--- src/rtl/perst_sequencer.sv ---
// PERST# sequencer: fans one host PERST# out to NUM_PORTS endpoint resets with
// lock qualification, a minimum hold time, staggered release and per-port software pulses.
module perst_sequencer #(
  parameter int NUM_PORTS       = 4,
  parameter int HOLD_CYCLES     = 25000,
  parameter int STAGGER_CYCLES  = 2500,
  parameter int SW_PULSE_CYCLES = 25000,
  parameter int CNT_W           = 20
) (
  input  logic                 clk,
  input  logic                 rst,
  input  logic                 host_perstn,
  input  logic [NUM_PORTS-1:0] refclk_locked,
  input  logic [NUM_PORTS-1:0] sw_rst_req,
  output logic [NUM_PORTS-1:0] port_perstn,
  output logic [NUM_PORTS-1:0] port_up,
  output logic                 seq_busy
);

  localparam int IDX_W = (NUM_PORTS > 1) ? $clog2(NUM_PORTS) : 1;

  localparam logic [2:0] ST_ASSERT_ALL = 3'd0;
  localparam logic [2:0] ST_WAIT_LOCK  = 3'd1;
  localparam logic [2:0] ST_HOLD       = 3'd2;
  localparam logic [2:0] ST_RELEASE    = 3'd3;
  localparam logic [2:0] ST_RUN        = 3'd4;

  localparam logic [CNT_W-1:0] HOLD_LAST    = CNT_W'(HOLD_CYCLES - 1);
  localparam logic [CNT_W-1:0] STAGGER_LAST = CNT_W'(STAGGER_CYCLES - 1);
  localparam logic [CNT_W-1:0] PULSE_LAST   = CNT_W'(SW_PULSE_CYCLES - 1);
  localparam logic [IDX_W-1:0] LAST_IDX     = IDX_W'(NUM_PORTS - 1);

  logic                             host_meta, host_sync;
  logic [NUM_PORTS-1:0]             lock_meta, lock_sync;
  logic [2:0]                       state, state_nxt;
  logic [CNT_W-1:0]                 cnt, cnt_nxt;
  logic [IDX_W-1:0]                 idx, idx_nxt;
  logic [NUM_PORTS-1:0]             perstn_nxt, port_up_nxt;
  logic                             seq_busy_nxt;
  logic [NUM_PORTS-1:0]             sw_active, sw_active_nxt;
  logic [NUM_PORTS-1:0][CNT_W-1:0]  sw_cnt, sw_cnt_nxt;
  logic                             lock_ok, seq_active, abort;

  assign lock_ok    = &lock_sync;
  assign seq_active = (state == ST_HOLD) || (state == ST_RELEASE) || (state == ST_RUN);
  // Host reset always wins; lock loss only matters once sequencing has begun.
  assign abort      = !host_sync || (seq_active && !lock_ok);

  always_comb begin
    state_nxt     = state;
    cnt_nxt       = cnt;
    idx_nxt       = idx;
    perstn_nxt    = port_perstn;
    sw_active_nxt = sw_active;
    sw_cnt_nxt    = sw_cnt;
    if (abort) begin
      state_nxt     = ST_ASSERT_ALL;
      cnt_nxt       = '0;
      idx_nxt       = '0;
      perstn_nxt    = '0;
      sw_active_nxt = '0;
      sw_cnt_nxt    = '0;
    end else begin
      case (state)
        ST_ASSERT_ALL: begin
          perstn_nxt = '0;
          state_nxt  = ST_WAIT_LOCK;
        end
        ST_WAIT_LOCK: begin
          if (lock_ok) begin
            state_nxt = ST_HOLD;
            cnt_nxt   = '0;
          end
        end
        ST_HOLD: begin
          if (cnt == HOLD_LAST) begin
            cnt_nxt       = '0;
            idx_nxt       = '0;
            perstn_nxt[0] = 1'b1;
            state_nxt     = (NUM_PORTS == 1) ? ST_RUN : ST_RELEASE;
          end else begin
            cnt_nxt = cnt + CNT_W'(1);
          end
        end
        ST_RELEASE: begin
          // The last port's release and the move to RUN happen on the same edge.
          if (cnt == STAGGER_LAST) begin
            cnt_nxt             = '0;
            idx_nxt             = idx + IDX_W'(1);
            perstn_nxt[idx_nxt] = 1'b1;
            if (idx_nxt == LAST_IDX) state_nxt = ST_RUN;
          end else begin
            cnt_nxt = cnt + CNT_W'(1);
          end
        end
        ST_RUN: begin
          for (int i = 0; i < NUM_PORTS; i++) begin
            if (sw_rst_req[i]) begin
              sw_active_nxt[i] = 1'b1;
              sw_cnt_nxt[i]    = PULSE_LAST;
              perstn_nxt[i]    = 1'b0;
            end else if (sw_active[i]) begin
              if (sw_cnt[i] == '0) begin
                sw_active_nxt[i] = 1'b0;
                perstn_nxt[i]    = 1'b1;
              end else begin
                sw_cnt_nxt[i] = sw_cnt[i] - CNT_W'(1);
              end
            end
          end
        end
        default: state_nxt = ST_ASSERT_ALL;
      endcase
    end
    port_up_nxt  = (state_nxt == ST_RUN) ? perstn_nxt : '0;
    seq_busy_nxt = (state_nxt != ST_RUN);
  end

  always_ff @(posedge clk) begin
    if (rst) begin
      host_meta   <= 1'b0;
      host_sync   <= 1'b0;
      lock_meta   <= '0;
      lock_sync   <= '0;
      state       <= ST_ASSERT_ALL;
      cnt         <= '0;
      idx         <= '0;
      port_perstn <= '0;
      port_up     <= '0;
      seq_busy    <= 1'b1;
      sw_active   <= '0;
      sw_cnt      <= '0;
    end else begin
      host_meta   <= host_perstn;
      host_sync   <= host_meta;
      lock_meta   <= refclk_locked;
      lock_sync   <= lock_meta;
      state       <= state_nxt;
      cnt         <= cnt_nxt;
      idx         <= idx_nxt;
      port_perstn <= perstn_nxt;
      port_up     <= port_up_nxt;
      seq_busy    <= seq_busy_nxt;
      sw_active   <= sw_active_nxt;
      sw_cnt      <= sw_cnt_nxt;
    end
  end

endmodule

--- config.mk ---
export PLATFORM = ihp-sg13g2
export DESIGN_NAME = perst_sequencer
export DESIGN_NICKNAME = d
export VERILOG_FILES = /design/src/rtl/perst_sequencer.sv
export SDC_FILE = /design/constraint.sdc
export NUM_CORES = 1
export LEC_CHECK = 0
export CAP_MARGIN = 0
export CORE_MARGIN = 18
export CORE_UTILIZATION = 55
export DETAILED_ROUTE_END_ITERATION = 8
export DONT_BUFFER_PORTS = 1
export GPL_ROUTABILITY_DRIVEN = 0
export GPL_TIMING_DRIVEN = 1
export PLACE_DENSITY_LB_ADDON = 0.08
export SLEW_MARGIN = 0
export SYNTH_ARGS = -nofsm -noshare
export SYNTH_HDL_FRONTEND = slang
export SYNTH_SLANG_ARGS = --single-unit
export TNS_END_PERCENT = 100
--- constraint.sdc ---
create_clock -name clk -period 1.8 [get_ports clk]
set_clock_uncertainty 0.1 [all_clocks]
set_input_delay 0.09 -clock clk [delete_from_list [all_inputs] [get_ports clk]]
set_output_delay 0.09 -clock clk [all_outputs]
set_load 0.02 [all_outputs]
# --- Yosys cells after proc, flatten, opt, wreduce, memory -nomap -nowiden ---
# Cells that the tools add are included.
totals:
  reg_bits: 128
  inputBits: 11
  elab_cells: 124
classes:
  add_sub_neg: 6
  magnitude_cmp: 2
  eq_ne: 16
  muxes: 56
  bitwise: 2
  n_reduce_logical: 27
ops:
  columns: ["operator", "count"]
  rows:
  - ["20-bit 2-to-1 mux", 15]
  - ["20-bit logical NOT", 4]
  - ["20-bit by 1-bit subtractor with 20-bit output, second input constant", 4]
  - ["20-bit one-hot mux with 3 select lines", 1]
  - ["1-bit 2-to-1 mux", 26]
  - ["20-bit by 1-bit adder with 20-bit output, second input constant", 1]
  - ["20-bit by 12-bit equality test with 1-bit output, second input constant", 1]
  - ["20-bit by 15-bit equality test with 1-bit output, second input constant", 1]
  - ["3-bit 2-to-1 mux", 5]
  - ["3-bit one-hot mux with 5 select lines", 1]
  - ["3-bit AND reduction", 5]
  - ["2-bit != test, second input constant", 5]
  - ["2-bit nonzero test", 5]
  - ["3-bit one-hot mux with 3 select lines", 1]
  - ["4-bit 2-to-1 mux", 2]
  - ["3-bit by 2-bit equality test with 1-bit output, second input constant", 2]
  - ["3-bit equality test, second input constant", 2]
  - ["2-bit 2-to-1 mux", 2]
  - ["2-bit by 1-bit != test with 1-bit output, second input constant", 2]
  - ["4-bit OR", 1]
  - ["1-bit one-hot mux with 4 select lines", 1]
  - ["2-bit one-hot mux with 2 select lines", 1]
  - ["4-bit AND reduction", 1]
  - ["2-bit OR reduction", 2]
  - ["other kinds (14)", 18]

# --- Logic depth before layout (Yosys ltp) ---
# Gate-level depths: netlist of run 1.
logic_depth:
  ltp_word: 9
  depth_mapped: 10

# --- Worst setup path after synthesis of run 1 ---
# No wires, ideal clock.
synth_timing:
  kind: "reg-to-reg"
  startpoint: "register sw_cnt[25] in the netlist's numbering"
  endpoint: "register sw_cnt[26] in the netlist's numbering"
  setup_time_ps: 117
  arrival_time_ps: 1197
  t_required_ps: 1583
  setup_slack_ps: 386
  path_stages_with_launch: 10
  path_buffers: 4
  period_less_slack_ps: 1414
  cell_sequence: "dfrbpq_1 buf_8 nor4_2 nand4_1 buf_4 o21ai_1 buf_4 and2_2 buf_8 a21o_1"
synth_between:
  elab_chain_len: 4
  elab_cells_between_ends: 7
synth_rtl:
  columns: ["element", "line", "source"]
  rows:
  - ["start: declaration", "41", "logic [NUM_PORTS-1:0][CNT_W-1:0] sw_cnt, sw_cnt_nxt;"]
  - ["start signal: assignment", "145", "sw_cnt <= sw_cnt_nxt;"]
  - ["20-bit by 1-bit subtractor with 20-bit output", "107", "sw_cnt_nxt[i] = sw_cnt[i] - CNT_W'(1);"]
  - ["20-bit 2-to-1 mux", "103", "if (sw_cnt[i] == '0) begin"]
  - ["20-bit 2-to-1 mux", "102", "end else if (sw_active[i]) begin"]
  - ["20-bit 2-to-1 mux", "98", "if (sw_rst_req[i]) begin"]
# Several ways; a longest one is shown, not always the timed one. The select of a mux whose other input is x is not followed.
# A chain may end at the register's enable or synchronous reset.

# --- Final worst setup path of run 1 ---
layout_timing:
  startpoint: "register sw_cnt[60] in the netlist's numbering"
  endpoint: "register sw_cnt[62] in the netlist's numbering"
# The elaborated chain is that of the path after synthesis.

==> results of run 1 <==
registers in the layout, indices dropped and copies added, names as in the netlist:
name	cells
seq_busy	1
lock_sync	4
host_meta	1
port_perstn	4
cnt	20
host_sync	1
state	3
sw_cnt	80
idx	2
sw_active	4
port_up	4
lock_meta	4
power groups by stage:
stage | Sequential (mW) | Clock, mW | Combinational (mW)
3_3_place_gp | 3.89 | 0 | 0.0608
4_1_cts | 3.86 | 3.73 | 0.0837
3_5_place_dp | 3.89 | 0 | 0.0613
2_1_floorplan | 3.89 | 0 | 0.0608
5_1_grt | 3.86 | 3.88 | 0.106
6_report | 3.87 | 3.69 | 0.0926
timing repair:
| action | in CTS | in global routing |
|---|---|---|
| hold endpoints to repair | 75 | 0 |
| setup endpoints to repair | 0 | 12 |
| setup buffers | 0 | 4 |
| gates resized for setup | 0 | 1 |
| hold buffers | 10 | 0 |
cell families after synthesis:
group / after synthesis / share of synthesized area [%]
AND/OR/NAND/NOR: 465 / 33.2
AO/OA/AOI/OAI: 149 / 12.4
flip-flops: 128 / 45.0
buffers and inverters: 115 / 7.63
XOR/XNOR: 16 / 1.67
other: 1 / 0.0521
metal layers:
layer	vias to the layer above	track usage, %	part of all wire, %
Metal5	-	0	0.0077
Metal2	3164	24.0	53
Metal1	3521	-	-
Metal4	2	0.162	5.2
Metal3	265	13.8	42
cell usage after synthesis (3+ instances only):
library cell / n
a21o_1: 19
a21oi_1: 28
a21oi_2: 8
a221oi_1: 47
a22oi_1: 5
and2_1: 25
and3_1: 25
and4_1: 8
buf_1: 31
buf_2: 35
buf_4: 16
buf_8: 6
dfrbpq_1: 128
inv_1: 27
nand2_1: 41
nand2_2: 3
nand2b_1: 17
nand3_1: 81
nand3b_1: 15
nand4_1: 49
nor2_1: 59
nor2_2: 3
nor2b_1: 27
nor3_1: 42
nor3_2: 4
nor4_1: 20
nor4_2: 10
o21ai_1: 41
or2_1: 10
or3_1: 13
or4_1: 12
xnor2_1: 5
xor2_1: 11
worst paths after layout:
| kind | startpoint | to | slack (ns) | cells past startpoint |
|---|---|---|---|---|
| setup / recovery | sw_cnt[60]$_SDFFE_PP0P_ | sw_cnt[62]$_SDFFE_PP0P_ | 0.13 | 6 |
| hold / removal | rst | sw_cnt[59]$_SDFFE_PP0P_ | 0.07 | 4 |
| setup reg to reg | sw_cnt[60]$_SDFFE_PP0P_ | sw_cnt[62]$_SDFFE_PP0P_ | 0.13 | 6 |
| hold reg to reg | lock_meta[0]$_SDFF_PP0_ | lock_sync[0]$_SDFF_PP0_ | 0.16 | 1 |
per-stage QoR:
stage / power (mW) / hold WS (ns) / setup WS (ns) / instances / instance area [µm²]
after floorplan: 3.95 / 0.0801 / 0.386 / 1001 / 14900
after global placement: 3.96 / 0.0468 / 0.114 / 984 / 14500
after detailed placement: 3.96 / 0.0466 / 0.115 / 984 / 14500
after CTS: 7.68 / 0.0528 / 0.0331 / 1043 / 16200
after global routing: 7.85 / 0.0572 / 0.0177 / 1052 / 16300
final: 7.64 / 0.0697 / 0.126 / 1052 / 16300
worst min-delay path: cells and delay by family:
family          cells  cell delay [ns]
simple gates        2             0.19
compound gates      2             0.21
layout make-up:
class                           instances  area [µm²]  share of cell area (%)
Inverter                               27         147                   0.904
Clock buffer                           49        1500                    9.25
Timing Repair Buffer                   90         795                    4.89
Tie cell                              128         929                    5.71
Multi-Input combinational cell        630        6610                    40.7
Sequential cell                       128        6270                    38.6
==> impl_metrics.csv, run 1 <==
group,metric,value,unit
yosys,yosysSeqAreaShare,45.0,%
power_and_ir_drop,p_per_area,470,nW/µm²
routing,dr.pass1.iters,4,
outcome,violations,"max-fanout violations",
cells_and_area,most-common-layout-cells,"dfrbpq_1 (128), tiehi (128), nand3_1 (81)",
power_and_ir_drop,combPwrFrac,1.2,%
critical_path,cpLargestDelayFamily,"simple AND/OR/NAND/NOR gates",
global_routing,grt_pass1_vias,6803,
critical_path,cp-end-kind,"flop",
placed_design,io_buffers,0,
yosys,synth.area.top_cells,"dfrbpq_1 (45%), nand3_1 (5.3%), a221oi_1 (4.9%)",
clocking,cts_tree,"done",
clocking,clkTransAtPathRegs,0.03,ns
yosys,synth_cells,874,
yosys,synth_ff_type,"dfrbpq_1",
sta,finalHoldViolCount,0,
clocking,clkSinkCount,128,
critical_path,worstSetupStartpointType,"flop",
power_and_ir_drop,seq_power_share,50.6,%
power_and_ir_drop,p_sw,1.12,mW
global_routing,grt_usage,9.18,%
floorplanning,die_h,195,µm
routing,wl_metal2,13800,µm
routing,drc,0,
global_routing,grt_max_degree,17,
hold_path,holdCritPathClass,"input port to flop",
global_routing,grt_overflow,0,
sta,setup_violations,0,
sta,finalSetupTns,0,ns
routing,routedWlPerCell,24.8,µm
routing,route.metal3.wl,10900,µm
critical_path,critPathMaxFanout,7,
routing,drt_iter0_drc,512,
power_and_ir_drop,swShare,14.7,%
cells_and_area,drive_above_1_share,8.46,%
power_and_ir_drop,ir_drop,0.00702,V
flow_run,cap_violations,0,
critical_path,crit_required,1.92,ns
cells_and_area,utilization,66.0,%
routing,via_count,6952,
yosys,synth_top_area_share,45.0,%
sta,fmax,597,MHz
critical_path,crit_path_cell_trace,"or4_1, nor3_1, a21oi_2, buf_1, and2_1, a221oi_1",
global_routing,antenna_found_initial,0,
global_routing,grt_pass1_wl,42600,µm
cells_and_area,syn_to_final_growth,16.6,%
sta,worst_pin_slew,0.441,ns
routing,wl_metal4,1350,µm
critical_path,crit_buf_inv,1,
critical_path,critical_path_arrival,1.79,ns
floorplanning,io-pin-count,20,
sta,slew-limit-headroom,82.4,%
routing,viasPerCell,6.61,
yosys,ys_warn_count,1,
critical_path,path_class,"flop to flop",
sta,drv_fanout,1,
sta,finalCriticalPeriod,1.67,ns
cells_and_area,nets,1065,
yosys,synth_cell_types,36,
floorplanning,well_tap_count,0,
power_and_ir_drop,clkPwrFrac,48.2,%
placed_design,dpl.hpwl,19000,µm
clocking,h-tree-depth,5,
yosys,synth-seq-cells,128,
cells_and_area,fill_cells,1224,
sta,min_period_over_period,93.0,%
yosys,syn_area,13900,µm²
yosys,syn_avg_cell_area,15.9,µm²
cells_and_area,n_antenna_cell,0,
power_and_ir_drop,p_leak,621,nW
sta,slew_violations,0,
critical_path,slowest_delay,0.33,ns
yosys,yosys.area.top_type,"dfrbpq_1",
floorplanning,initial_core_util,56.6,%
clocking,numCtsBuffers,49,
routing,finalWirelength,26100,µm
clocking,clockBufferDepth,3,
floorplanning,die_area,38100,µm²
outcome,status,"finished with violations",
sta,rsz0062_at_grt,"false",
floorplanning,fp.dieW,195,µm
power_and_ir_drop,internal_power,6.52,mW
floorplanning,core,24600,µm²
critical_path,critical-path-slowest-cell,"nor3_1",
floorplanning,fp-row-count,41,
clocking,root_buffer,"buf_8",
routing,antenna_left,0,
clocking,clk_latency,0.37,ns
(Power assumes the default switching activity.)
==> run 2: changes to the inputs <==
==> constraint.sdc (replaced) <==
create_clock -name clk -period 1.8 [get_ports clk]
set_clock_uncertainty 0.1 [all_clocks]
set_input_delay 0 -clock clk [delete_from_list [all_inputs] [get_ports clk]]
set_output_delay 0 -clock clk [all_outputs]
set_load 0.02 [all_outputs]
==> run 2 against run 1 <==
The flow still finishes with violations (max-fanout violations). Utilization grew 0.46 points. Sequential share of layout area down 0.27 points. First-iteration DRC count is 6.8% higher. Maximum frequency hardly changed. Global-route usage barely moved. Setup slack improved by 0.0011 ns. Wire length increased by 0.34%. Critical path type unchanged.
==> impl_metrics.csv, run 2 (synthesis results as in run 1) <==
group,metric,value,unit
outcome,status,"finished with violations",
outcome,violations,"max-fanout violations",
floorplanning,die_area,38100,µm²
sta,whs,0.155,ns
clocking,h-tree-depth,5,
cells_and_area,n_antenna_cell,0,
hold_path,holdCritPathClass,"flop to flop",
power_and_ir_drop,p_leak,616,nW
clocking,clockBufferDepth,3,
floorplanning,fp.dieW,195,µm
routing,wl_metal4,1200,µm
floorplanning,core,24600,µm²
critical_path,worstSetupStartpointType,"flop",
power_and_ir_drop,p_total,7.65,mW
power_and_ir_drop,combPwrFrac,1.3,%
placed_design,placed_cells,984,
routing,antenna_left,0,
placed_design,post_dp_cell_area,14500,µm²
critical_path,critical_path_arrival,1.79,ns
cells_and_area,fill_cells,1217,
routing,viasPerCell,6.58,
sta,finalCriticalPeriod,1.67,ns
routing,drt_iter0_drc,547,
routing,via_count,6969,
flow_run,cap_violations,0,
routing,dr.pass1.iters,4,
placed_design,io_buffers,0,
global_routing,grt_overflow,0,
sta,fmax,598,MHz
clocking,numCtsBuffers,49,
global_routing,grt_usage,9.21,%
sta,setup_violations,0,
routing,route.metal3.wl,10900,µm
routing,wl_metal2,14100,µm
cells_and_area,utilization,66.5,%
cells_and_area,regMostFlops,"sw_cnt",
sta,slew-limit-headroom,81.7,%
sta,finalSetupTns,0,ns
global_routing,antenna_found_initial,0,
power_and_ir_drop,seq_power_share,50.5,%
floorplanning,die_h,195,µm
global_routing,grt_pass1_wl,42700,µm
clocking,root_buffer,"buf_8",
power_and_ir_drop,ir_drop,0.00700,V
sta,fin_ws,0.127,ns
floorplanning,fp-row-count,41,
placed_design,dpl.hpwl,19000,µm
sta,slew_violations,0,
power_and_ir_drop,p_sw,1.12,mW
cells_and_area,final_area,16400,µm²
cells_and_area,syn_to_final_growth,17.4,%
routing,drc,0,
power_and_ir_drop,swShare,14.7,%
cells_and_area,most-common-layout-cells,"dfrbpq_1 (128), tiehi (128), nand3_1 (81)",
sta,worst_pin_slew,0.458,ns
cells_and_area,stdcell_count,1059,
power_and_ir_drop,internal_power,6.53,mW
sta,drv_fanout,1,
floorplanning,well_tap_count,0,
clocking,clk_latency,0.37,ns
placed_design,preCtsSetupSlack,0.115,ns
power_and_ir_drop,clkPwrFrac,48.1,%
cells_and_area,nets,1072,
global_routing,grt_max_degree,17,
global_routing,grt_pass1_vias,6811,
clocking,cts_tree,"done",
routing,routedWlPerCell,24.7,µm
routing,finalWirelength,26200,µm
power_and_ir_drop,p_per_area,467,nW/µm²
floorplanning,initial_core_util,56.6,%
cells_and_area,top_regs,"sw_cnt (80), cnt (20)",
clocking,clkTransAtPathRegs,0.03,ns
sta,rsz0062_at_grt,"false",
sta,min_period_over_period,92.9,%
sta,finalHoldViolCount,0,
cells_and_area,drive_above_1_share,8.40,%
critical_path,path_class,"flop to flop",
floorplanning,io-pin-count,20,
clocking,clkSinkCount,128,
critical_path,crit_required,1.92,ns
cells_and_area,largest_reg_flops,80,
critical_path,critPathMaxFanout,7,
critical_path,cp-end-kind,"flop",
==> run 2: cell count changes in the layout (fill, tap and decap cells not counted), sizes merged <==
cell	delta
dlygate4sd3	+7
==> run 2: routing by layer <==
layer   share of wire (%)  global-route usage, %
Metal5             0.0076                      0
Metal4                4.6                  0.162
Metal3                 42                   13.8
Metal2                 54                   24.1
==> run 2: power groups by stage <==
stage	logic, mW	registers, mW	clock network (mW)
2_1_floorplan	0.0608	3.89	0
3_3_place_gp	0.0608	3.89	0
3_5_place_dp	0.0613	3.89	0
4_1_cts	0.0901	3.86	3.73
5_1_grt	0.116	3.86	3.88
6_report	0.102	3.87	3.68
==> run 2: final timing paths <==
check                                              from                 endpoint  slack (ns)  cells after the start
worst max-delay path            sw_cnt[60]$_SDFFE_PP0P_  sw_cnt[62]$_SDFFE_PP0P_        0.13                      6
worst min-delay path            lock_meta[0]$_SDFF_PP0_  lock_sync[0]$_SDFF_PP0_        0.16                      1
worst min register to register  lock_meta[0]$_SDFF_PP0_  lock_sync[0]$_SDFF_PP0_        0.16                      1
worst max register to register  sw_cnt[60]$_SDFFE_PP0P_  sw_cnt[62]$_SDFFE_PP0P_        0.13                      6
==> run 2: what timing repair did <==
item                                   4_1_cts  5_1_grt
endpoints found under the hold margin      102        1
setup buffers                                0        4
setup endpoints to repair                    0       12
resized for setup                            0        1
hold buffers                                15        2
==> run 2: critical path, cell delays in order, from the launching register on <==
cell and delay [ns]:
dfrbpq_1 0.22, or4_1 0.31, nor3_1 0.33, a21oi_2 0.21, buf_1 0.14, and2_1 0.09, a221oi_1 0.13
==> run 2: final cells by class <==
cell class              instances  area (µm²)  area share [%]
clock buffers                  49        1500            9.19
inverters                      27         147           0.898
flip-flops and latches        128        6270            38.3
multi-input cells             630        6610            40.4
tie cells                     128         929            5.68
repair buffers                 97         909            5.55
==> run 3: changes to the inputs <==
Settings changed: GPL_ROUTABILITY_DRIVEN 0 to unset.
Clock period 1.8 ns to 1.95 ns, I/O delays scaled along.
==> run 3 against run 2 <==
The run still ends with max-fanout violations unresolved. Flip-flop and latch count stayed put. Die area stayed put. Wire length is 0.47% lower. Sequential share of layout area is 0.41 points higher. Critical path type unchanged. Critical endpoint is now sw_cnt[76]$_SDFFE_PP0P_.
==> impl_metrics.csv, run 3 (synthesis results as in run 1) <==
group,metric,value,unit
outcome,status,"finished with violations",
outcome,violations,"max-fanout violations",
global_routing,grt_usage,9.15,%
flow_run,cap_violations,0,
floorplanning,fp.dieW,195,µm
floorplanning,initial_core_util,56.6,%
clocking,numCtsBuffers,49,
sta,drv_fanout,1,
sta,fmax,559,MHz
critical_path,r2r-start,"sw_cnt[60]$_SDFFE_PP0P_",
routing,viasPerCell,6.69,
global_routing,grt_overflow,0,
routing,routedWlPerCell,25.0,µm
clocking,root_buffer,"buf_8",
sta,slew_violations,0,
cells_and_area,regMostFlops,"sw_cnt",
clocking,h-tree-depth,5,
sta,finalSetupTns,0,ns
cells_and_area,n_antenna_cell,0,
routing,via_count,6989,
floorplanning,die_area,38100,µm²
global_routing,grt_pass1_vias,6930,
sta,finalCriticalPeriod,1.79,ns
power_and_ir_drop,ir_drop,0.0115,V
power_and_ir_drop,swShare,14.7,%
critical_path,worstSetupStartpointType,"flop",
power_and_ir_drop,p_sw,1.04,mW
critical_path,reg2reg_to,"sw_cnt[76]$_SDFFE_PP0P_",
hold_path,min_path_cells,5,
placed_design,post_dp_cell_area,14400,µm²
power_and_ir_drop,seq_power_share,50.5,%
routing,drc,0,
routing,dr.pass1.iters,4,
cells_and_area,drive_above_1_share,7.95,%
critical_path,reg2reg_depth,7,
sta,worst_pin_slew,0.466,ns
routing,drt_iter0_drc,523,
clocking,postCtsSetupRepairBufs,0,
critical_path,path_class,"flop to flop",
clocking,cts_tree,"done",
routing,finalWirelength,26100,µm
sta,finalHoldViolCount,0,
cells_and_area,nets,1057,
sta,min_period_over_period,91.7,%
sta,setup_violations,0,
cells_and_area,syn_to_final_growth,16.2,%
hold_path,holdCritPathClass,"input port to flop",
critical_path,cp-end-kind,"flop",
sta,slew-limit-headroom,81.4,%
routing,route.metal3.wl,11200,µm
routing,wl_metal4,1040,µm
critical_path,cp-startpoint,"sw_cnt[60]$_SDFFE_PP0P_",
power_and_ir_drop,p_leak,618,nW
critical_path,critical_path_arrival,1.93,ns
clocking,clkTransAtPathRegs,0.02,ns
floorplanning,well_tap_count,0,
critical_path,cp-endpoint,"sw_cnt[76]$_SDFFE_PP0P_",
floorplanning,die_h,195,µm
power_and_ir_drop,p_per_area,436,nW/µm²
cells_and_area,largest_reg_flops,80,
cells_and_area,top_regs,"sw_cnt (80), cnt (20)",
clocking,clk_latency,0.37,ns
cells_and_area,most-common-layout-cells,"dfrbpq_1 (128), tiehi (128), nand3_1 (81)",
global_routing,grt_pass1_wl,42400,µm
cells_and_area,multi_input_area,6600,µm²
global_routing,grt_max_degree,17,
global_routing,antenna_found_initial,0,
clocking,clkSinkCount,128,
critical_path,ff2ff_setup_slack,0.16,ns
floorplanning,fp-row-count,41,
power_and_ir_drop,clkPwrFrac,48.2,%
clocking,holdBufCountCts,15,
critical_path,critPathMaxFanout,7,
floorplanning,io-pin-count,20,
routing,wl_metal2,13800,µm
routing,antenna_left,0,
placed_design,io_buffers,0,
power_and_ir_drop,internal_power,6.02,mW
power_and_ir_drop,combPwrFrac,1.3,%
placed_design,gp_congestion,0.487,
sta,whs,0.0451,ns
cells_and_area,regArea,6270,µm²
floorplanning,core,24600,µm²
critical_path,crit_required,2.09,ns
placed_design,dpl.hpwl,18900,µm
cells_and_area,final_area,16200,µm²
sta,rsz0062_at_grt,"false",
clocking,clockBufferDepth,3,
clocking,ctsResizeCount,0,
cells_and_area,fill_cells,1242,
## run 3: metrics by stage
| stage | setup WS (ns) | instances | util [%] | total power, mW |
|---|---|---|---|---|
| CTS | 0.193 | 1038 | 65.6 | 7.08 |
| global route | 0.00869 | 1044 | 65.8 | 7.24 |
| finish | 0.163 | 1044 | 65.8 | 7.06 |
| detailed placement | 0.214 | 974 | 58.5 | 3.65 |
| global placement | 0.235 | 974 | 58.5 | 3.65 |
| floorplan | 0.536 | 1001 | - | 3.65 |
## run 3: critical path, cell delays in order, from the launching register on
cell and delay (ns):
dfrbpq_1 0.23, or4_1 0.32, nor3_1 0.33, buf_1 0.24
nand2_2 0.14, buf_1 0.15, nand4_1 0.08, nand3_1 0.08
## run 3: metal layers
layer / track usage [%] / part of all wire (%)
Metal2: 23.5 / 53
Metal3: 14.1 / 43
Metal4: 0.0578 / 4.0
Metal5: 0 / 0
## run 3: power groups by stage
stage	sequential, mW	clock, mW	combinational (mW)
6_report	3.57	3.40	0.0922
3_5_place_dp	3.60	0	0.0551
4_1_cts	3.57	3.43	0.0814
3_3_place_gp	3.59	0	0.0544
2_1_floorplan	3.59	0	0.0561
5_1_grt	3.57	3.57	0.104
## run 3: how the worst min path moves through the flow
| stage | startpoint | endpoint |
|---|---|---|
| after floorplan | host_perstn | host_meta$_SDFF_PP0_ |
| after global placement | rst | host_sync$_SDFF_PP0_ |
| after detailed placement | rst | lock_meta[0]$_SDFF_PP0_ |
| after CTS | rst | cnt[6]$_SDFFE_PP0P_ |
| after global routing | rst | sw_cnt[38]$_SDFFE_PP0P_ |
| final | rst | cnt[6]$_SDFFE_PP0P_ |
## run 3: area by class of cell
cell class | count | area share [%]
multi-input combinational | 630 | 40.7
timing repair buffer | 82 | 4.62
inverter | 27 | 0.907
sequential | 128 | 38.7
tie | 128 | 5.74
clock buffer | 49 | 9.29
